`config.mk`:
```
export PLATFORM = asap7
export DESIGN_NAME = vp_recovery_ctrl
export DESIGN_NICKNAME = d
export VERILOG_FILES = /design/src/rtl/vp_recovery_ctrl.sv
export SDC_FILE = /design/constraint.sdc
export NUM_CORES = 1
export LEC_CHECK = 0
export CORE_MARGIN = 1
export CORE_UTILIZATION = 30
export CORNER = WC
export DETAILED_ROUTE_END_ITERATION = 10
export DONT_BUFFER_PORTS = 1
export PLACE_DENSITY = 0.43
export SLEW_MARGIN = 0
export SYNTH_ARGS = -nofsm -noshare
export SYNTH_HDL_FRONTEND = slang
export SYNTH_SLANG_ARGS = --single-unit
```
`constraint.sdc`:
```
# times in ps, capacitances in fF
create_clock -name clk -period 875 [get_ports clk]
set_input_delay 87.5 -clock clk [delete_from_list [all_inputs] [get_ports clk]]
set_output_delay 87.5 -clock clk [all_outputs]
set_load 5 [all_outputs]
```
`src/rtl/vp_recovery_ctrl.sv`:
```
// Value-prediction recovery controller: opens a verification window per prediction and, on a
// mispredict or verdict timeout, sequences flush, fetch redirect and drain before releasing the predictor.
`timescale 1ns/1ps
module vp_recovery_ctrl #(
  parameter int ADDR_WIDTH    = 32,
  parameter int FLUSH_CYCLES  = 2,
  parameter int CHECK_TIMEOUT = 64,
  parameter int CNT_WIDTH     = 16
) (
  input  logic                  clk,
  input  logic                  rst_n,
  input  logic                  vp_out_valid,
  input  logic [ADDR_WIDTH-1:0] vp_pc,
  input  logic                  vp_done,
  input  logic                  recover,
  output logic                  recover_en,
  output logic                  recovery_done,
  output logic                  flush,
  output logic                  redirect_valid,
  output logic [ADDR_WIDTH-1:0] redirect_pc,
  input  logic                  redirect_ready,
  input  logic                  pipe_empty,
  output logic                  busy,
  output logic [CNT_WIDTH-1:0]  correct_count,
  output logic [CNT_WIDTH-1:0]  mispredict_count
);

  localparam int TMR_W = (CHECK_TIMEOUT > 1) ? $clog2(CHECK_TIMEOUT) : 1;
  localparam logic [TMR_W-1:0] TMR_LAST   = TMR_W'(CHECK_TIMEOUT - 1);
  localparam logic [3:0]       FLUSH_LOAD = 4'(FLUSH_CYCLES - 1);

  typedef enum logic [2:0] {
    ST_IDLE     = 3'd0,
    ST_CHECK    = 3'd1,
    ST_FLUSH    = 3'd2,
    ST_REDIRECT = 3'd3,
    ST_DRAIN    = 3'd4,
    ST_DONE     = 3'd5
  } state_t;

  state_t                state_q, state_d;
  logic [ADDR_WIDTH-1:0] pc_q, pc_d;
  logic [TMR_W-1:0]      tmr_q, tmr_d;
  logic [3:0]            fcnt_q, fcnt_d;
  logic [CNT_WIDTH-1:0]  corr_q, corr_d;
  logic [CNT_WIDTH-1:0]  misp_q, misp_d;

  function automatic logic [CNT_WIDTH-1:0] sat_inc(input logic [CNT_WIDTH-1:0] v);
    if (&v) begin
      return v;
    end else begin
      return v + {{(CNT_WIDTH-1){1'b0}}, 1'b1};
    end
  endfunction

  // State, captured PC, timers and statistics registers
  always_ff @(posedge clk or negedge rst_n) begin
    if (!rst_n) begin
      state_q <= ST_IDLE;
      pc_q    <= {ADDR_WIDTH{1'b0}};
      tmr_q   <= {TMR_W{1'b0}};
      fcnt_q  <= 4'd0;
      corr_q  <= {CNT_WIDTH{1'b0}};
      misp_q  <= {CNT_WIDTH{1'b0}};
    end else begin
      state_q <= state_d;
      pc_q    <= pc_d;
      tmr_q   <= tmr_d;
      fcnt_q  <= fcnt_d;
      corr_q  <= corr_d;
      misp_q  <= misp_d;
    end
  end

  // Next-state and counter update logic
  always_comb begin
    state_d = state_q;
    pc_d    = pc_q;
    tmr_d   = tmr_q;
    fcnt_d  = fcnt_q;
    corr_d  = corr_q;
    misp_d  = misp_q;
    case (state_q)
      ST_IDLE: begin
        if (vp_out_valid) begin
          pc_d    = vp_pc;
          tmr_d   = {TMR_W{1'b0}};
          state_d = ST_CHECK;
        end else begin
          state_d = ST_IDLE;
        end
      end
      ST_CHECK: begin
        tmr_d = tmr_q + {{(TMR_W-1){1'b0}}, 1'b1};
        // A mispredict outranks a simultaneous confirm; the timeout forces the same path
        if (recover || (!vp_done && (tmr_q == TMR_LAST))) begin
          misp_d  = sat_inc(misp_q);
          fcnt_d  = FLUSH_LOAD;
          state_d = ST_FLUSH;
        end else if (vp_done) begin
          corr_d  = sat_inc(corr_q);
          state_d = ST_IDLE;
        end else begin
          state_d = ST_CHECK;
        end
      end
      ST_FLUSH: begin
        if (fcnt_q == 4'd0) begin
          state_d = ST_REDIRECT;
        end else begin
          fcnt_d  = fcnt_q - 4'd1;
          state_d = ST_FLUSH;
        end
      end
      ST_REDIRECT: begin
        if (redirect_ready) begin
          state_d = ST_DRAIN;
        end else begin
          state_d = ST_REDIRECT;
        end
      end
      ST_DRAIN: begin
        if (pipe_empty) begin
          state_d = ST_DONE;
        end else begin
          state_d = ST_DRAIN;
        end
      end
      ST_DONE: begin
        state_d = ST_IDLE;
      end
      default: begin
        state_d = ST_IDLE;
      end
    endcase
  end

  assign recover_en       = (state_q == ST_CHECK);
  assign flush            = (state_q == ST_FLUSH);
  assign redirect_valid   = (state_q == ST_REDIRECT);
  assign recovery_done    = (state_q == ST_DONE);
  assign busy             = (state_q != ST_IDLE);
  assign redirect_pc      = pc_q;
  assign correct_count    = corr_q;
  assign mispredict_count = misp_q;

endmodule

```
After elaboration in Yosys (flattened, before gate mapping)

Index checks and enable logic that the tools add are counted.

Flip-flop bits (word level): 77
Output and inout bits: 69
Word-level logic and storage cells: 49

Add/sub/neg operators: 4
Eq/ne operators: 9
Mux-type cells: 12
Bitwise operators: 3
Reduce and logical (&&, ||, !) cells: 15

Operators by type and width:

| kind                    | number |
|---|---|
| $add A16 B1 Y16 const B | 2 |
| $reduce_and A16 Y1      | 2 |
| $pmux W3 S5             | 1 |
| $pmux W6 S2             | 1 |
| $mux W4                 | 2 |
| $pmux W4 S2             | 1 |
| $add A6 B1 Y6 const B   | 1 |
| $eq A3 B2 Y1 const B    | 2 |
| $eq A3 B3 Y1 const B    | 2 |
| $eq A6 B6 Y1 const B    | 1 |
| $mux W6                 | 1 |
| $reduce_and A3 Y1       | 2 |
| $logic_not A4 Y1        | 1 |
| $mux W1                 | 4 |
| $ne A2 B2 Y1 const B    | 2 |
| $reduce_and A2 Y1       | 2 |
| $reduce_and A4 Y1       | 1 |
| $reduce_bool A2 Y1      | 2 |
| $sub A4 B1 Y4 const B   | 1 |
| $eq A3 B1 Y1 const B    | 1 |
| $logic_not A3 Y1        | 1 |
| $mux W3                 | 1 |
| $not A1 Y1              | 3 |
| $reduce_bool A3 Y1      | 1 |
| other kinds (5)         | 5 |

Depth between registers and ports, before layout

Gate-level depths: netlist (run 1).

Depth after elaboration: 5
Depth in mapped cells: 8

Worst setup path before layout (run 1)

No wires, ideal clock.

Kind: reg2reg
From: register misp_q[0] (netlist: mispredict_count[0])
To: register misp_q[12] (netlist: mispredict_count[12])
Setup time: 34.5 ps
Data arrival time: 431.1 ps
Data required time: 840.5 ps
Slack: 409.4 ps
Stages on the path, launching flop included: 7
Buffers on the path: 1
Period minus slack after synthesis: 465.6 ps
Cell sequence: DFFASRHQNx1 -> OR4x1 -> OR4x1 -> NOR3x1 -> BUFx4f -> NOR3x1 -> XNOR2x2

Longest elaborated chain between the ends: 3
Elaborated cells between the ends (all ways): 4
Those cells by class: add/sub (1); bitwise (1); reduce/logical (2)

Ends and longest elaborated chain:

| element                                                                 | RTL line | text |
|---|---|---|
| from (decl)                                                             | 46       | `logic [CNT_WIDTH-1:0] misp_q, misp_d;` |
| from (signal assigned)                                                  | 64       | `misp_q <= {CNT_WIDTH{1'b0}};` |
| from (signal assigned)                                                  | 71       | `misp_q <= misp_d;` |
| parallel branches: the longest is 3 deep, another holds $add A16 B1 Y16 | n/a      |  |

Several ways; the timed one is not identified.
A chain may end at the register's enable or synchronous reset.

Final worst setup path (run 1)

From: register state_q[0]
To: register tmr_q[1]

Longest elaborated chain between the ends: 3
Elaborated cells between the ends (all ways): 6
Those cells by class: eq/ne (2); mux (1); reduce/logical (3)

Ends and longest elaborated chain:

| element                                                             | RTL line | text |
|---|---|---|
| from (decl)                                                         | 41       | `state_t state_q, state_d;` |
| from (signal assigned)                                              | 66       | `state_q <= state_d;` |
| $eq A3 B1 Y1 / $logic_not A3 Y1 (equally long branches)             | 83       | `case (state_q)` |
| $reduce_bool A2 Y1 (no line) / $ne A2 B2 Y1 (equally long branches) | n/a      |  |
| $reduce_and A2 Y1 (no line)                                         | n/a      |  |
| to (signal assigned)                                                | 61       | `tmr_q <= {TMR_W{1'b0}};` |
| to (signal assigned)                                                | 68       | `tmr_q <= tmr_d;` |
| to (decl)                                                           | 43       | `logic [TMR_W-1:0] tmr_q, tmr_d;` |

Several ways; a longest one is shown, not always the timed one.

==> reports/qor.csv, run 1 <==
metric,value,unit
die_h,15.5,um
syn_area_per_cell,0.148,sq um
clk_pin_slew,35,ps
regToRegSetupSlack,318,ps
combPwrFrac,44.5,%
yosys-top-cells-area,"DFFASRHQNx1, INVx1, AO21x1",
ioPinCount,108,
grt_pass1_vias,3166,
num_vias,3395,
power.internal,195,uW
finalNetCount,489,
insertion_delay,93,ps
reg2reg_from,state_q[0],
preCtsSetupSlack,309,ps
crit_type,register to register,
hold_violations,0,
clock_sinks,77,
fp.coreArea,179,sq um
grt_pass1_wl,1720,um
wirelength,1100,um
yosys.area.top_type,DFFASRHQNx1,
share_clk_of_total_power,16.0,%
holdWs,9.19,ps
p_switching,154,uW
seq_power_share,39.5,%
syn_to_final_growth,12.9,%
status,finished clean,
timing.final.crit_share,63.6,%
dp_hpwl,768,um
grt_max_degree,78,
ys_warn_count,1,
cts_root_buf,BUFx4,
rsz0062_at_grt,false,
first_iter_violations,107,
ys.flop_type,DFFASRHQNx1,
cp.required,964,ps
grt_overflow_total,0,
path_max_fanout,35,
maxSlewHeadroom,38.9,%
synth_common_cells,"INVx1, DFFASRHQNx1, AO21x1",
clk_path_buf_depth,2,
yosysSeqAreaShare,53.0,%
syn_inst,373,
synth_cell_types,29,
startpoint,state_q[0],
avgRoutedWirePerCell,1.98,um
gr-usage-all-layers,5.65,%
clock.fmax,1800,MHz
finClkSkew,6.64,ps
drt-vias-per-instance,6.14,
synth_most_common_cell,INVx1,
first_pass_iters,3,
synth_top_cell_area_share,53.0,%
worst_pin_slew,195,ps
cts_tree,done,
min_path_type,primary input to async pin,
n_antenna_cell,0,
worst_slack,318,ps
final_antenna_net_count,0,
power_density,5610,nW/um^2
p_sw_share,44.1,%
p_leak,537,nW
drv_slew,0,
rows,49,
setup_viol,0,
dieArea,242,sq um
place_congestion,0.520,
fin_crit,557,ps
async_flop_share,100,%
critPathCaptureType,register,
setup_tns,0,ps
r2r_end,tmr_q[1],
cp.arrival,646,ps
drive_gt1_share,19.8,%
start_util,30.8,%
drc_errors,0,
netlist_area,55.1,sq um
rr_worst_depth,6,
synth-seq-cells,77,
fp.dieW,15.5,um
cp-start-kind,register,
max_cap_violations,0,
port_buffers,0,
numCtsBuffers,9,
peakVddDrop,1.06,mV
htree_levels,3,
==> critical path: stages, from the launching register on <==
cell	delay, ps
DFFASRHQNx1	127
AND4x1	60
BUFx2	99
INVx2	126
NAND2x1	69
AOI21x1	27
AO21x1	36
==> power by group through the flow <==
stage	registers (mW)	logic (mW)	clock network [mW]
2_1_floorplan	0.134	0.150	0
3_3_place_gp	0.140	0.155	0
3_5_place_dp	0.140	0.156	0
4_1_cts	0.138	0.158	0.0580
5_1_grt	0.140	0.164	0.0609
6_report	0.138	0.155	0.0558
==> layout by cell type, fill, tap and decap left out, types with 4 or more instances in the layout <==
| cell | instances |
|---|---|
| INVx1 | 80 |
| DFFASRHQNx1 | 77 |
| TIEHIx1 | 77 |
| AO21x1 | 38 |
| AND2x2 | 37 |
| OR3x1 | 25 |
| XNOR2x2 | 16 |
| AND3x1 | 11 |
| OR4x1 | 9 |
| XNOR2x1 | 9 |
| OAI21x1 | 9 |
| BUFx4 | 9 |
| NAND2x1 | 7 |
| OR4x2 | 6 |
| NOR2x1 | 5 |
| AOI21x1 | 5 |
| BUFx2 | 5 |
| BUFx8 | 5 |
| OR5x1 | 4 |
==> worst max path at each step <==
| stage | end | slack, ps | cells past startpoint |
|---|---|---|---|
| floorplan | mispredict_count[12] | 409 | 6 |
| global placement | tmr_q[1] | 315 | 6 |
| detailed placement | tmr_q[1] | 309 | 6 |
| CTS | tmr_q[1] | 309 | 6 |
| global route | tmr_q[1] | 276 | 6 |
| finish | tmr_q[1] | 318 | 6 |
==> metrics by stage <==
step / std cells / utilization (%) / power (mW) / cell area, sq um
after floorplan: 449 / - / 0.285 / 58.4
after global placement: 535 / 33.6 / 0.295 / 60.1
after detailed placement: 535 / 33.6 / 0.295 / 60.1
after CTS: 553 / 34.8 / 0.354 / 62.2
after global routing: 553 / 34.8 / 0.365 / 62.2
final: 553 / 34.8 / 0.349 / 62.2
==> metal layers <==
layer | routed length, um | GRT usage [%]
M3 | 468 | 9.83
M7 | 0 | 0
M4 | 117 | 3.17
M2 | 437 | 12.5
M5 | 71 | 2.60
M6 | 0 | 0
==> flip-flops by register name (all words and copies together), names as in the netlist <==
register          flops
correct_count        16
fcnt_q                4
mispredict_count     16
redirect_pc          32
state_q               3
tmr_q                 6
==> layout make-up <==
type                            instances  area [sq um]
Multi-Input combinational cell        201          21.0
Timing Repair Buffer                    3         0.321
Sequential cell                        77          29.2
Fill cell                             906           116
Tie cell                               77          3.37
Inverter                               81          3.56
Tap cell                               98          2.86
Clock buffer                           16          1.84
==> logic make-up after synthesis <==
| group | share of synthesized area [%] |
|---|---|
| other | 0.0794 |
| AND/OR/NAND/NOR | 20.8 |
| flip-flops | 53.0 |
| XOR/XNOR | 7.52 |
| buffers and inverters | 8.74 |
| AO/OA/AOI/OAI | 9.90 |
==> timing repair <==
item | in CTS | in global routing
hold endpoints to repair | 79 | 0
endpoints found under the setup margin | 0 | 0
hold buffers | 2 | 0
setup buffers | 0 | 0
No activity file was read; power rests on OpenSTA's default activity.
==> run 2: changes to the inputs <==
==> constraint.sdc (replaced) <==
# times in ps, capacitances in fF
create_clock -name clk -period 515 [get_ports clk]
set_input_delay 51.5 -clock clk [delete_from_list [all_inputs] [get_ports clk]]
set_output_delay 51.5 -clock clk [all_outputs]
set_load 5 [all_outputs]
==> run 2 against run 1 <==
Fmax increased by 14%. Register-to-register slack got worse by 290 ps. Critical path depth is 1 lower. Cell area rose by 6.7%. Sequential share of layout area decreased by 2.9 points. Global-route usage up 0.17 points. Setup slack worse by 290 ps. Critical path type unchanged. Highest routed layer unchanged.
==> reports/qor.csv, run 2 (synthesis gave the netlist of run 1 again) <==
metric,value,unit,change
cp.arrival,550,ps,-96 ps
place_congestion,0.524,,+0.81%
insertion_delay,93,ps,about the same
wl_m4,96,um,-18%
rr_worst_depth,5,,-1
crit_type,register to register,,
cts_tree,done,,
first_pass_iters,4,,+1
grt_max_degree,74,,-5.1%
drc_errors,0,,unchanged
port_buffers,0,,unchanged
hold_depth,3,,
cpPeakStageDelay,113,ps,-14 ps
r2r_end,correct_count[6],,
final_antenna_net_count,0,,unchanged
layout_commonest_cell,INVx1,,
start_util,30.8,%,unchanged
maxSlewHeadroom,47.6,%,+8.6 points
seqCellArea,29.2,sq um,unchanged
slowest_stage,DFFASRHQNx1,,
path_max_fanout,11,,-69%
p_leak,599,nW,+11%
rows,49,,unchanged
wirelength,1140,um,+3.8%
hold_violations,0,,unchanged
drt-vias-per-instance,6.01,,-2.1%
max_cap_violations,0,,unchanged
grt_pass1_wl,1790,um,+3.7%
dp_hpwl,783,um,+2.0%
grt_overflow_total,0,,unchanged
syn_to_final_growth,20.4,%,
path_delay_family,simple AND/OR/NAND/NOR gates,,
num_vias,3659,,+7.8%
rsz0062_at_grt,false,,
first_iter_violations,50,,-53%
min_path_type,primary input to register,,
final.fill_count,908,,+0.22%
n_antenna_cell,0,,unchanged
die_h,15.5,um,unchanged
cts_root_buf,BUFx4,,
clk_path_buf_depth,2,,unchanged
fp.dieW,15.5,um,unchanged
peakVddDrop,1.78,mV,+68%
cp_num_buf_inv,0,,-2
drv_slew,0,,unchanged
clock_sinks,77,,unchanged
htree_levels,3,,unchanged
setup_viol,0,,unchanged
critPathCaptureType,register,,
status,finished clean,,
avgRoutedWirePerCell,1.87,um,-5.7%
gr-usage-all-layers,5.82,%,+0.17 points
ioPinCount,108,,unchanged
layout_common_cells,"INVx1, DFFASRHQNx1, TIEHIx1",,
power_density,9110,nW/um^2,+62%
clock.fmax,2060,MHz,+14%
cp_common_cell,OR5x1,,
reg2reg_from,correct_count[1],,
cp-start-kind,register,,
finalPower,604,uW,+73%
m2Wirelength,480,um,+9.8%
cp.required,579,ps,-386 ps
min_to,redirect_pc[19],,
multi_input_area,21.2,sq um,+0.62%
grt_pass1_vias,3416,,+7.9%
fp.coreArea,179,sq um,unchanged
worst_pin_slew,168,ps,-27.7 ps
largest_reg_flops,32,,unchanged
numCtsBuffers,9,,unchanged
timing.final.crit_share,94.5,%,+31 points
clk_pin_slew,37,ps,+3 ps
regToRegSetupSlack,29,ps,-290 ps
drive_gt1_share,28.8,%,+9.0 points
fin_crit,486,ps,-70.2 ps
finClkSkew,6.65,ps,+0.00608 ps
dieArea,242,sq um,unchanged
top_layer,M5,,
min-delay-start,vp_pc[19],,
setup_tns,0,ps,unchanged
finalNetCount,546,,+12%
routed-wl-m3,500,um,+6.8%
path_cells,OR5x1 > OR5x1 > OAI21x1 > OR3x1 > XNOR2x2,,
==> run 2: timing repair <==
item	in CTS	in global routing
cloned	0	0
hold buffers	39	4
endpoints found under the hold margin	111	4
endpoints found under the setup margin	1	4
setup buffers	1	0
==> run 2: power breakdown <==
part	internal, mW	total (mW)	switching [mW]	leakage, nW
combinational	0.0937	0.287	0.193	390
sequential	0.199	0.226	0.0275	180
clock	0.0430	0.0910	0.0480	28.9
total	0.336	0.604	0.268	599
==> run 2: final cells by class <==
type	instances	share of cell area, %
inverter	81	5.36
tie	77	5.08
clock inverter	3	0.330
multi-input combinational	201	31.9
sequential	77	44.0
tap	98	4.31
clock buffer	12	2.22
timing repair buffer	60	6.77
==> run 2: worst reg2reg max path, delay by kind of cell (launching register included) <==
| family | cells | stage delay, ps |
|---|---|---|
| XOR/XNOR | 1 | 37 |
| flip-flops | 1 | 113 |
| AND/OR/NAND/NOR | 3 | 227 |
| AO/OA/AOI/OAI | 1 | 80 |
==> run 2: metal layers <==
layer	up-vias	GRT usage (%)
M7	-	0
M6	0	0
M5	0	2.59
M4	64	2.41
M3	193	10.3
M2	2037	13.5
M1	1365	-
==> run 2: how the worst max path moves through the flow <==
stage,startpoint,end,slack (ps),cells past startpoint
6_report,correct_count[1],correct_count[6],29,5
3_5_place_dp,mispredict_count[1],mispredict_count[12],6,5
4_1_cts,mispredict_count[1],mispredict_count[3],1,5
3_3_place_gp,mispredict_count[1],mispredict_count[12],12,5
2_1_floorplan,mispredict_count[0],mispredict_count[12],49,6
5_1_grt,state_q[1],recover_en,2,5
==> run 2: through the flow <==
step                      hold slack, ps  instances  worst slack, ps  cell area [sq um]  utilization (%)
after global placement              25.5        550             11.5               61.2             34.3
after CTS                           2.15        605             1.49               65.9             36.9
final                               8.40        609             28.5               66.3             37.1
after detailed placement            25.4        550             5.88               61.2             34.3
after floorplan                     23.3        449             49.4               58.4                -
after global routing              0.0122        609             2.10               66.3             37.1
==> run 3: changes to the inputs <==
--- a/config.mk
+++ b/config.mk
@@ -6,11 +6,12 @@
 export NUM_CORES = 1
 export LEC_CHECK = 0
 export CORE_MARGIN = 1
-export CORE_UTILIZATION = 30
+export CORE_UTILIZATION = 40
 export CORNER = WC
 export DETAILED_ROUTE_END_ITERATION = 10
 export DONT_BUFFER_PORTS = 1
-export PLACE_DENSITY = 0.43
+export GPL_TIMING_DRIVEN = 1
+export PLACE_DENSITY = 0.54
 export SLEW_MARGIN = 0
 export SYNTH_ARGS = -nofsm -noshare
 export SYNTH_HDL_FRONTEND = slang
==> run 3 against run 2 <==
Clock skew is 0.93 ps lower. Clock power decreased by 0.8%. Final cell count down 3.0%. Count of clock-buffer cells in the layout grew 4. Largest cell class unchanged.
==> reports/qor.csv, run 3 (synthesis gave the netlist of run 1 again) <==
metric,value,unit,change
grt_overflow_total,0,,unchanged
crit_type,register to register,,
fin_crit,484,ps,-2.32 ps
grt_pass1_vias,3393,,-0.67%
hold_violations,0,,unchanged
rr_worst_depth,5,,unchanged
drive_gt1_share,27.9,%,-0.85 points
min_path_type,primary input to register,,
worst_slack,30.8,ps,+2.32 ps
drc_errors,0,,unchanged
syn_to_final_growth,19.0,%,
drv_slew,0,,unchanged
r2r_end,correct_count[6],,
n_antenna_cell,0,,unchanged
p_leak,591,nW,-1.4%
final_util,48.4,%,+11 points
drt-vias-per-instance,6.13,,+2.0%
hold_depth,3,,unchanged
gr-usage-all-layers,6.90,%,+1.1 points
multi_input_area,21.2,sq um,unchanged
layout_common_cells,"INVx1, DFFASRHQNx1, TIEHIx1",,
cts_tree,done,,
numCtsBuffers,9,,unchanged
fp.dieW,13.7,um,-12%
grt_max_degree,77,,+4.1%
fp.coreArea,135,sq um,-24%
final.fill_count,705,,-22%
start_util,40.7,%,+9.8 points
min-delay-start,vp_pc[20],,
first_iter_violations,95,,+90%
port_buffers,0,,unchanged
regToRegSetupSlack,31,ps,+2 ps
clk_pin_slew,34,ps,-4 ps
maxSlewHeadroom,43.2,%,-4.3 points
first_pass_iters,3,,-1
critPathCaptureType,register,,
setup_tns,0,ps,unchanged
wirelength,1040,um,-8.8%
cp.arrival,547,ps,-3 ps
rsz0062_at_grt,false,,
num_vias,3622,,-1.0%
peakVddDrop,3.07,mV,+73%
ioPinCount,108,,unchanged
worst_pin_slew,182,ps,+13.9 ps
cts_root_buf,BUFx4,,
status,finished clean,,
dieArea,189,sq um,-22%
power_density,9190,nW/um^2,+0.86%
die_h,13.7,um,-12%
grt_pass1_wl,1670,um,-6.4%
place_congestion,0.534,,+1.9%
preCtsSetupSlack,13.0,ps,+7.07 ps
min_to,redirect_pc[20],,
htree_levels,3,,unchanged
timing.final.crit_share,94.0,%,-0.45 points
finClkSkew,5.72,ps,-0.931 ps
reg2reg_from,correct_count[1],,
avgRoutedWirePerCell,1.76,um,-6.0%
max_cap_violations,0,,unchanged
final_antenna_net_count,0,,unchanged
clock_sinks,77,,unchanged
dp_hpwl,721,um,-7.9%
largest_reg_flops,32,,unchanged
final_cells,591,,-3.0%
cp.required,578,ps,about the same
seqCellArea,29.2,sq um,unchanged
clock.fmax,2070,MHz,+0.48%
setup_viol,0,,unchanged
layout_commonest_cell,INVx1,,
dp.cells,535,,-2.7%
insertion_delay,92,ps,-2 ps
finalNetCount,539,,-1.3%
rows,43,,-12%
clk_path_buf_depth,2,,unchanged
cp-start-kind,register,,
path_max_fanout,11,,unchanged
[run 3: changes by cell type in the layout (fill, tap and decap cells not counted), sizes merged]
cell and delta:
INV -3, BUF -3
[run 3: per-stage QoR]
| stage | hold WS [ps] | cell area (sq um) | power [mW] |
|---|---|---|---|
| after global placement | 25.2 | 60.6 | 0.507 |
| after detailed placement | 25.5 | 60.6 | 0.509 |
| after CTS | 0.234 | 65.3 | 0.608 |
| final | 10.9 | 65.5 | 0.602 |
| after floorplan | 23.3 | 58.4 | 0.483 |
| after global routing | 1.72 | 65.5 | 0.628 |
[run 3: what timing repair did]
| item | 4_1_cts | 5_1_grt |
|---|---|---|
| endpoints found under the hold margin | 111 | 6 |
| endpoints found under the setup margin | 1 | 4 |
| hold buffers | 38 | 1 |
| setup buffers | 1 | 0 |
[run 3: area by class of cell]
type                            count  share of cell area, %
Sequential cell                    77                   44.5
Clock buffer                       16                   2.69
Multi-Input combinational cell    201                   32.3
Tie cell                           77                   5.14
Inverter                           81                   5.43
Tap cell                           86                   3.83
Timing Repair Buffer               53                   6.07
[run 3: per-layer routing]
metal	vias to the layer above	GRT usage [%]	wire, um
M7	-	0	0
M6	0	0	0
M5	0	3.45	63
M4	68	2.46	92
M3	213	12.4	463
M2	1993	16.0	419
M1	1348	-	-
[run 3: worst max-delay path, cell delays in order (launching register included)]
cell and delay, ps:
DFFASRHQNx1 112, OR5x1 80, OR5x1 89, OAI21x1 79, OR3x1 55, XNOR2x2 36
[run 3: how the worst max path moves through the flow]
| stage | from | end | depth (start not counted) | slack [ps] |
|---|---|---|---|---|
| 3_3_place_gp | mispredict_count[1] | mispredict_count[12] | 5 | 18 |
| 4_1_cts | mispredict_count[1] | mispredict_count[12] | 5 | 8 |
| 5_1_grt | state_q[2] | recover_en | 5 | 8 |
| 3_5_place_dp | mispredict_count[1] | mispredict_count[12] | 5 | 13 |
| 2_1_floorplan | mispredict_count[0] | mispredict_count[12] | 6 | 49 |
| 6_report | correct_count[1] | correct_count[6] | 5 | 31 |
[run 3: where the power goes]
| part | internal [mW] | switching, mW | total [mW] |
|---|---|---|---|
| Clock | 0.0469 | 0.0434 | 0.0903 |
| Sequential | 0.199 | 0.0274 | 0.227 |
| Combinational | 0.0925 | 0.193 | 0.286 |
| Total | 0.338 | 0.263 | 0.602 |
